===== src/rtl/instruction_memory_responder.sv =====
// Instruction memory for the single-cycle MIPS datapath.
// It answers the PC fetch address with the addressed 32-bit instruction one cycle later.
// A byte-serial loader fills the memory while the FSM is out of FETCH.
module instruction_memory_responder #(
  parameter int unsigned NUM_BITS_ADDR_BARRAMENTO = 32,
  parameter int unsigned NUM_BITS_ADDR_PROG       = 8
) (
  input  logic                                clk,
  input  logic                                reset,
  input  logic [NUM_BITS_ADDR_BARRAMENTO-1:0] pc,
  output logic [31:0]                         instr,
  output logic                                instr_valid,
  output logic                                fetch_fault,
  input  logic                                load_en,
  input  logic                                load_valid,
  input  logic [7:0]                          load_byte,
  output logic                                load_ready,
  output logic                                load_done,
  output logic [NUM_BITS_ADDR_PROG-2:0]       load_count,
  output logic                                load_wrap
);

  localparam int unsigned P     = NUM_BITS_ADDR_PROG;
  localparam int unsigned WA    = P - 2;
  localparam int unsigned WORDS = 1 << WA;
  localparam logic [P-2:0] COUNT_MAX = {1'b1, {(P-2){1'b0}}};

  typedef enum logic [1:0] {
    ST_FETCH,
    ST_LOAD,
    ST_FLUSH
  } state_t;

  state_t        state_q, state_d;
  logic [1:0]    byte_cnt_q, byte_cnt_d;
  logic [23:0]   shift_q, shift_d;
  logic [WA-1:0] word_addr_q, word_addr_d;
  logic [P-2:0]  load_count_q, load_count_d;
  logic          load_wrap_q, load_wrap_d;
  logic          load_done_q, load_done_d;
  logic [31:0]   instr_q, instr_d;
  logic          instr_valid_q, instr_valid_d;
  logic          fetch_fault_q, fetch_fault_d;

  logic [31:0]   mem_q [WORDS];
  logic          mem_we;
  logic [31:0]   mem_wdata;

  logic          pc_ok;
  logic [WA-1:0] addr_adv;
  logic [P-2:0]  count_adv;
  logic          wrap_adv;
  logic [31:0]   pad_word;

  assign pc_ok = (pc[1:0] == 2'b00) &&
                 (pc[NUM_BITS_ADDR_BARRAMENTO-1:P] == '0);

  // Word-advance values shared by a full-word write and a flush.
  assign addr_adv  = word_addr_q + 1'b1;
  assign wrap_adv  = load_wrap_q | (&word_addr_q);
  assign count_adv = (load_count_q == COUNT_MAX) ? load_count_q : load_count_q + 1'b1;

  // Partial word: the bytes collected so far move to the top, and zeros fill the low bytes.
  always_comb begin
    pad_word = '0;
    case (byte_cnt_q)
      2'd1:    pad_word = {shift_q[7:0], 24'h0};
      2'd2:    pad_word = {shift_q[15:0], 16'h0};
      2'd3:    pad_word = {shift_q, 8'h0};
      default: pad_word = '0;
    endcase
  end

  // Next-state logic, the loader datapath, and the fetch response.
  always_comb begin
    state_d       = state_q;
    byte_cnt_d    = byte_cnt_q;
    shift_d       = shift_q;
    word_addr_d   = word_addr_q;
    load_count_d  = load_count_q;
    load_wrap_d   = load_wrap_q;
    load_done_d   = 1'b0;
    mem_we        = 1'b0;
    mem_wdata     = '0;
    instr_d       = '0;
    instr_valid_d = 1'b0;
    fetch_fault_d = 1'b0;
    unique case (state_q)
      ST_FETCH: begin
        instr_valid_d = 1'b1;
        if (pc_ok) instr_d = mem_q[pc[P-1:2]];
        else       fetch_fault_d = 1'b1;
        if (load_en) begin
          state_d      = ST_LOAD;
          byte_cnt_d   = '0;
          shift_d      = '0;
          word_addr_d  = '0;
          load_count_d = '0;
          load_wrap_d  = 1'b0;
        end
      end
      ST_LOAD: begin
        if (load_valid) begin
          if (byte_cnt_q == 2'd3) begin
            mem_we       = 1'b1;
            mem_wdata    = {shift_q, load_byte};
            byte_cnt_d   = '0;
            word_addr_d  = addr_adv;
            load_count_d = count_adv;
            load_wrap_d  = wrap_adv;
          end else begin
            shift_d    = {shift_q[15:0], load_byte};
            byte_cnt_d = byte_cnt_q + 1'b1;
          end
        end
        // The exit decision uses the post-accept byte count.
        // A byte that arrives on the falling load_en edge can therefore complete a word and skip FLUSH.
        if (!load_en) begin
          if (byte_cnt_d == 2'd0) begin
            state_d     = ST_FETCH;
            load_done_d = 1'b1;
          end else begin
            state_d = ST_FLUSH;
          end
        end
      end
      ST_FLUSH: begin
        mem_we       = 1'b1;
        mem_wdata    = pad_word;
        byte_cnt_d   = '0;
        word_addr_d  = addr_adv;
        load_count_d = count_adv;
        load_wrap_d  = wrap_adv;
        state_d      = ST_FETCH;
        load_done_d  = 1'b1;
      end
      default: state_d = ST_FETCH;
    endcase
  end

  // State register, loader registers and registered outputs.
  always_ff @(posedge clk or posedge reset) begin
    if (reset) begin
      state_q       <= ST_FETCH;
      byte_cnt_q    <= '0;
      shift_q       <= '0;
      word_addr_q   <= '0;
      load_count_q  <= '0;
      load_wrap_q   <= 1'b0;
      load_done_q   <= 1'b0;
      instr_q       <= '0;
      instr_valid_q <= 1'b0;
      fetch_fault_q <= 1'b0;
    end else begin
      state_q       <= state_d;
      byte_cnt_q    <= byte_cnt_d;
      shift_q       <= shift_d;
      word_addr_q   <= word_addr_d;
      load_count_q  <= load_count_d;
      load_wrap_q   <= load_wrap_d;
      load_done_q   <= load_done_d;
      instr_q       <= instr_d;
      instr_valid_q <= instr_valid_d;
      fetch_fault_q <= fetch_fault_d;
    end
  end

  // Program memory: reset clears every word; a single write port serves the loader.
  always_ff @(posedge clk or posedge reset) begin
    if (reset) begin
      for (int unsigned i = 0; i < WORDS; i++) mem_q[i] <= '0;
    end else if (mem_we) begin
      mem_q[word_addr_q] <= mem_wdata;
    end
  end

  assign instr       = instr_q;
  assign instr_valid = instr_valid_q;
  assign fetch_fault = fetch_fault_q;
  assign load_ready  = (state_q == ST_LOAD);
  assign load_done   = load_done_q;
  assign load_count  = load_count_q;
  assign load_wrap   = load_wrap_q;

endmodule


===== config.mk =====
export PLATFORM = asap7
export DESIGN_NAME = instruction_memory_responder
export DESIGN_NICKNAME = d
export VERILOG_FILES = /design/src/rtl/instruction_memory_responder.sv
export SDC_FILE = /design/constraint.sdc
export NUM_CORES = 2
export LEC_CHECK = 0
export ABC_AREA = 0
export BUFFER_PORTS_ARGS = -buffer_cell BUFx2_ASAP7_75t_R
export CAP_MARGIN = 10
export CORE_MARGIN = 1
export CORE_UTILIZATION = 50
export CORNER = WC
export CTS_BUF_LIST = BUFx4_ASAP7_75t_R
export DETAILED_ROUTE_END_ITERATION = 10
export PLACE_DENSITY_LB_ADDON = 0.08
export SLEW_MARGIN = 20
export SYNTH_ARGS = -nofsm -noshare
export SYNTH_HDL_FRONTEND = slang
export SYNTH_SLANG_ARGS = --single-unit

===== constraint.sdc =====
# times in ps, capacitances in fF
create_clock -name clk -period 14970 [get_ports clk]
set_input_delay 748.5 -clock clk [delete_from_list [all_inputs] [get_ports clk]]
set_output_delay 748.5 -clock clk [all_outputs]
set_load 5 [all_outputs]

* Word level (Yosys, flattened, before mapping)
Index checks and enable logic that the tools add are counted.
Storage, ports and cells: output and inout port bits 44, input bits 44, flip-flop bits (word level) 2125, memories 0, logic and storage cells 154, memory bits (writable) 0, latch bits 0, bits in read-only memories 0
Operators by class: equal/unequal tests 11, $mul 0, reduce and logical (&&, ||, !) cells 13, multiplexer cells 47, add/sub/neg operators 3, divide/modulo/power cells 0, shifts and indexed selects 0, bitwise logic cells 3, magnitude comparators 3
Operators by type and width (number):
- bitwise mux 2048 bit | 1
- two-way mux 32 bit | 7
- binary-select mux 32 bit (select 6 bit) | 1
- demux 32 bit (select 6 bit) | 1
- case mux 32 bit (3 select lines) | 1
- two-way mux 24 bit | 3
- case mux 32 bit (2 select lines) | 1
- case mux 24 bit (2 select lines) | 1
- two-way mux 7 bit | 4
- logical NOT 24 bit | 1
- case mux 7 bit (3 select lines) | 1
- two-way mux 6 bit | 3
- case mux 6 bit (3 select lines) | 1
- greater-or-equal comparator 7 bit (second input constant) | 2
- two-way mux 2 bit | 7
- inverter 6 -> 7 bit | 2
- two-way mux 1 bit | 10
- != test 2 bit (second input constant) | 4
- AND reduction 4 bit | 2
- adder 7 x 1 -> 7 bit (second input constant) | 1
- == test 7 bit (second input constant) | 1
- less-than comparator 7 x 1 -> 1 bit (second input constant) | 1
- adder 6 x 1 -> 6 bit (second input constant) | 1
- == test 2 bit (second input constant) | 3
- other kinds (14) | 20

* Longest topological paths before layout
depth in word-level cells 8, depth in mapped cells 12, mapped depth without buffers 7

* Least setup slack after synthesis
OpenSTA, ideal clock, no wires.
path kind input-to-reg, from in pc[24], to reg instr_q[0] (netlist: instr[0]), required time 14934.2 ps, arrival time 1162.5 ps, setup time 35.8 ps, path slack 13771.7 ps, path buffers 2, cell stages on the path 8, cell sequence OR4x1 > OR5x1 > OR5x1 > NOR2x1 > AND3x1 > BUFx2 > BUFx2 > AO33x2
Between the ends: word-level cells in the longest chain between the ends 4
RTL lines:
- start, declared | line 10 | input logic [NUM_BITS_ADDR_BARRAMENTO-1:0] pc,
- logical NOT 24 bit | line 56 | (pc[NUM_BITS_ADDR_BARRAMENTO-1:P] == '0);
- logical AND 1 bit | line 55 | assign pc_ok = (pc[1:0] == 2'b00) &&
- two-way mux 32 bit | line 91 | if (pc_ok) instr_d = mem_q[pc[P-1:2]];
- two-way mux 32 bit | line 88 | unique case (state_q)
- named net instr_d[0] | line 41 | logic [31:0] instr_q, instr_d;
- end signal, assigned | line 162 | instr_q <= instr_d;
- end, declared | line 41
The timed path passes the listed nets, and every way through them passes these cells. A chain may end at the register's enable or synchronous reset.

* Final worst setup path
from in pc[2], to reg instr_q[0] (netlist: instr[0])
Between the ends: word-level cells in the longest chain between the ends 6
RTL lines (line):
- inverter 6 -> 7 bit (not written as such) | 91
- binary-select mux 32 bit (select 6 bit) | 91
- two-way mux 32 bit (not written as such) (2 in a row) | 91
- two-way mux 32 bit | 91
- two-way mux 32 bit | 88
- named net instr_d[0] | 41
The timed path passes the listed nets, and every way through them passes these cells. The select of a mux whose other input is x is not followed.

==> flow_metrics.env <==
export IMPL_critPathRequiredTime_ps=15190
export IMPL_min_to="shift_q[21]"
export IMPL_drtPass1Iterations=5
export IMPL_cp_slowest_stage_delay_ps=134
export IMPL_dp_hpwl_um=28100
export IMPL_crit_type="in2reg"
export IMPL_drt_iter0_drc=3351
export IMPL_final_cell_mix="DFFASRHQNx1 (2,125), TIEHIx1 (2,125), AO21x1 (1,703)"
export IMPL_worst_slew_pin_slew_ps=271
export IMPL_wl_um=45300
export IMPL_area_delta_synth_final_pct=9.30
export IMPL_yosysUniqueCellTypes=39
export IMPL_power_total_mw=0.271
export IMPL_crit_top_cell="BUFx5"
export IMPL_routedWlPerCell_um=3.26
export IMPL_worstPathCellList="BUFx8, BUFx5, BUFx5, BUFx5, BUFx3, AND2x2, AO21x1, AOI22x1, OA211x2, OR3x1, AO33x2"
export IMPL_avgSynthCellArea_um2=0.145
export IMPL_rows=209
export IMPL_crit_arrival_ps=1706
export IMPL_die_x_um=58.7
export IMPL_worstReg2RegEnd="mem_q[710]"
export IMPL_m3WireLength_um=22000
export IMPL_rsz0062_at_grt="false"
export IMPL_start_util_pct=50.3
export IMPL_async_flop_share_pct=100
export IMPL_yosysWarnings=1
export IMPL_grt_pass1_vias=101000
export IMPL_hold_class="reg2reg"
export IMPL_rr_startpoint="byte_cnt_q[0]"
export IMPL_seq_area_frac_synth_pct=50.0
export IMPL_nets=13100
export IMPL_post_cts_setup_buffers=0
export IMPL_hold_buffers=0
export IMPL_cts_resized_gates=0
export IMPL_r2r_slack_ps=13924
export IMPL_powerDensity_nw_per_um2=154
export IMPL_clkSlewWorstSetupHoldPaths_ps=24
export IMPL_cap_viol_max_count=0
export IMPL_gr_total_overflow=0
export IMPL_track_usage_pct=15.2
export IMPL_synth_cells=11100
export IMPL_num_io_pins=88
export IMPL_numCtsBuffers=385
export IMPL_fillers=16800
export IMPL_synth_top_cell_area_share_pct=50.0
export IMPL_post_route_drc_count=0
export IMPL_r2r_cells=9
export IMPL_vias=117000
export IMPL_yosysTopAreaCell="DFFASRHQNx1"
export IMPL_cts_buffer_depth=4
export IMPL_die_h_um=58.7
export IMPL_grt_pass1_wl_um=64900
export IMPL_routabilityCongestion=0.586
export IMPL_status="finished clean"
export IMPL_grt_max_degree=99
export IMPL_portBuffers=87
export IMPL_syn_cell_area_um2=1610
export IMPL_synth_ff_type="DFFASRHQNx1"
export IMPL_ys_ff_latch=2125
export IMPL_worst_setup_path_start_kind="primary input"
export IMPL_crit_fanout=77
export IMPL_maxSlewViolCount=0
export IMPL_antenna_cells=0
export IMPL_timing_fmax_mhz=673
export IMPL_fin_tns_setup_ps=0
export IMPL_holdPathStages=1
export IMPL_clock_sinks=2125
export IMPL_core_um2=3200
export IMPL_dr_wl_m4_um=6500
export IMPL_clock_skew_ps=18.1
export IMPL_hold_viol=0
export IMPL_clock_latency_ps=241
export IMPL_viasPerCell=8.45
export IMPL_top_layer="M6"
export IMPL_worst_setup_path_end_kind="register"
export IMPL_m2_length_um=15900
export IMPL_peakVddDrop_mv=0.0600
export IMPL_yosys_top_cells_area="DFFASRHQNx1 (50%), AO21x1 (9.3%), NAND2x1 (7.1%)"
export IMPL_setup_viol=0
export IMPL_maxSlewHeadroom_pct=15.5
export IMPL_dieArea_um2=3450
export IMPL_p_leak_nw=19900
export IMPL_critPathSlowestCell="BUFx5"
export IMPL_fin_crit_ps=1486
export IMPL_cts_root_buf="BUFx4"
export IMPL_fin_crit_sh_pct=9.93
export IMPL_worstHoldStart="shift_q[21]"
export IMPL_drive_gt1_share_pct=28.3
export IMPL_antenna_left=0
export IMPL_htreeDepth=5
export IMPL_cts_tree="built"
cell type report:
class / count / area, um2 / share of cell area [%]
multi-input combinational: 7322 / 699 / 39.7
tap: 629 / 18.3 / 1.04
clock inverter: 54 / 3.31 / 0.188
tie: 2125 / 92.9 / 5.28
sequential: 2125 / 806 / 45.8
timing repair buffer: 497 / 55.1 / 3.13
inverter: 554 / 24.5 / 1.39
clock buffer: 601 / 61.3 / 3.49
stage by stage:
step / area (um2) / utilization, % / std cells / hold slack, ps / worst slack (ps)
floorplan: 1700 / - / 13200 / 78.9 / 3690
global placement: 1670 / 52.3 / 13100 / 85.1 / 13307
detailed placement: 1680 / 52.5 / 13200 / 86.3 / 13303
CTS: 1740 / 54.5 / 13800 / 86.4 / 13482
global route: 1760 / 55.0 / 13900 / 88.9 / 13448
finish: 1760 / 55.0 / 13900 / 86.1 / 13484
worst max-delay path, delay by kind of cell:
family | cells | cell delay (ps)
AO/OA/AOI/OAI | 4 | 180
buffers and inverters | 5 | 542
AND/OR/NAND/NOR | 2 | 110
state kept, by name (all words and copies together), names as in the netlist:
| signal | cells |
|---|---|
| byte_cnt_q | 2 |
| fetch_fault | 1 |
| instr | 32 |
| instr_valid | 1 |
| load_count | 7 |
| load_done | 1 |
| load_wrap | 1 |
| mem_q | 2048 |
| shift_q | 24 |
| state_q | 2 |
| word_addr_q | 6 |
worst max-delay path by stage:
stage | slack, ps | start | depth (start not counted) | endpoint
finish | 13484 | pc[2] | 11 | instr[0]
global route | 13448 | state_q[0] | 4 | load_ready
CTS | 13482 | state_q[0] | 4 | load_ready
detailed placement | 13303 | pc[2] | 11 | instr[1]
global placement | 13307 | pc[2] | 11 | instr[1]
floorplan | 3690 | reset | 1 | byte_cnt_q[0]
cells in the mapped netlist (67+ instances only):
cell and n:
NAND2x1 1298, AND2x2 745, DFFASRHQNx1 2125, AO21x1 1703, BUFx3 67, INVx1 553
OR2x2 188, AO221x1 104, OR3x1 238, AOI22x1 121, NOR2x1 850, BUFx2 1009
AND3x1 224, OA211x2 515, OA21x2 1068
logic make-up after synthesis:
family                 share of synthesized area [%]
AO/OA/AOI/OAI                                   23.7
flip-flops                                      50.0
AND/OR/NAND/NOR                                 19.6
buffers and inverters                           6.57
XOR/XNOR                                      0.0398
other                                        0.00272
power breakdown:
part	internal, mW	total (mW)	switching [mW]
Clock	0.0563	0.107	0.0494
Sequential	0.112	0.121	0.00310
Combinational	0.0123	0.0437	0.0184
metal layers:
metal	track usage, %	vias to the layer above
M7	0	-
M6	0	0
M1	-	39000
M3	30.7	9346
M4	4.66	823
M5	2.10	6
M2	37.1	68300
Power figures use the tool's default switching activity.
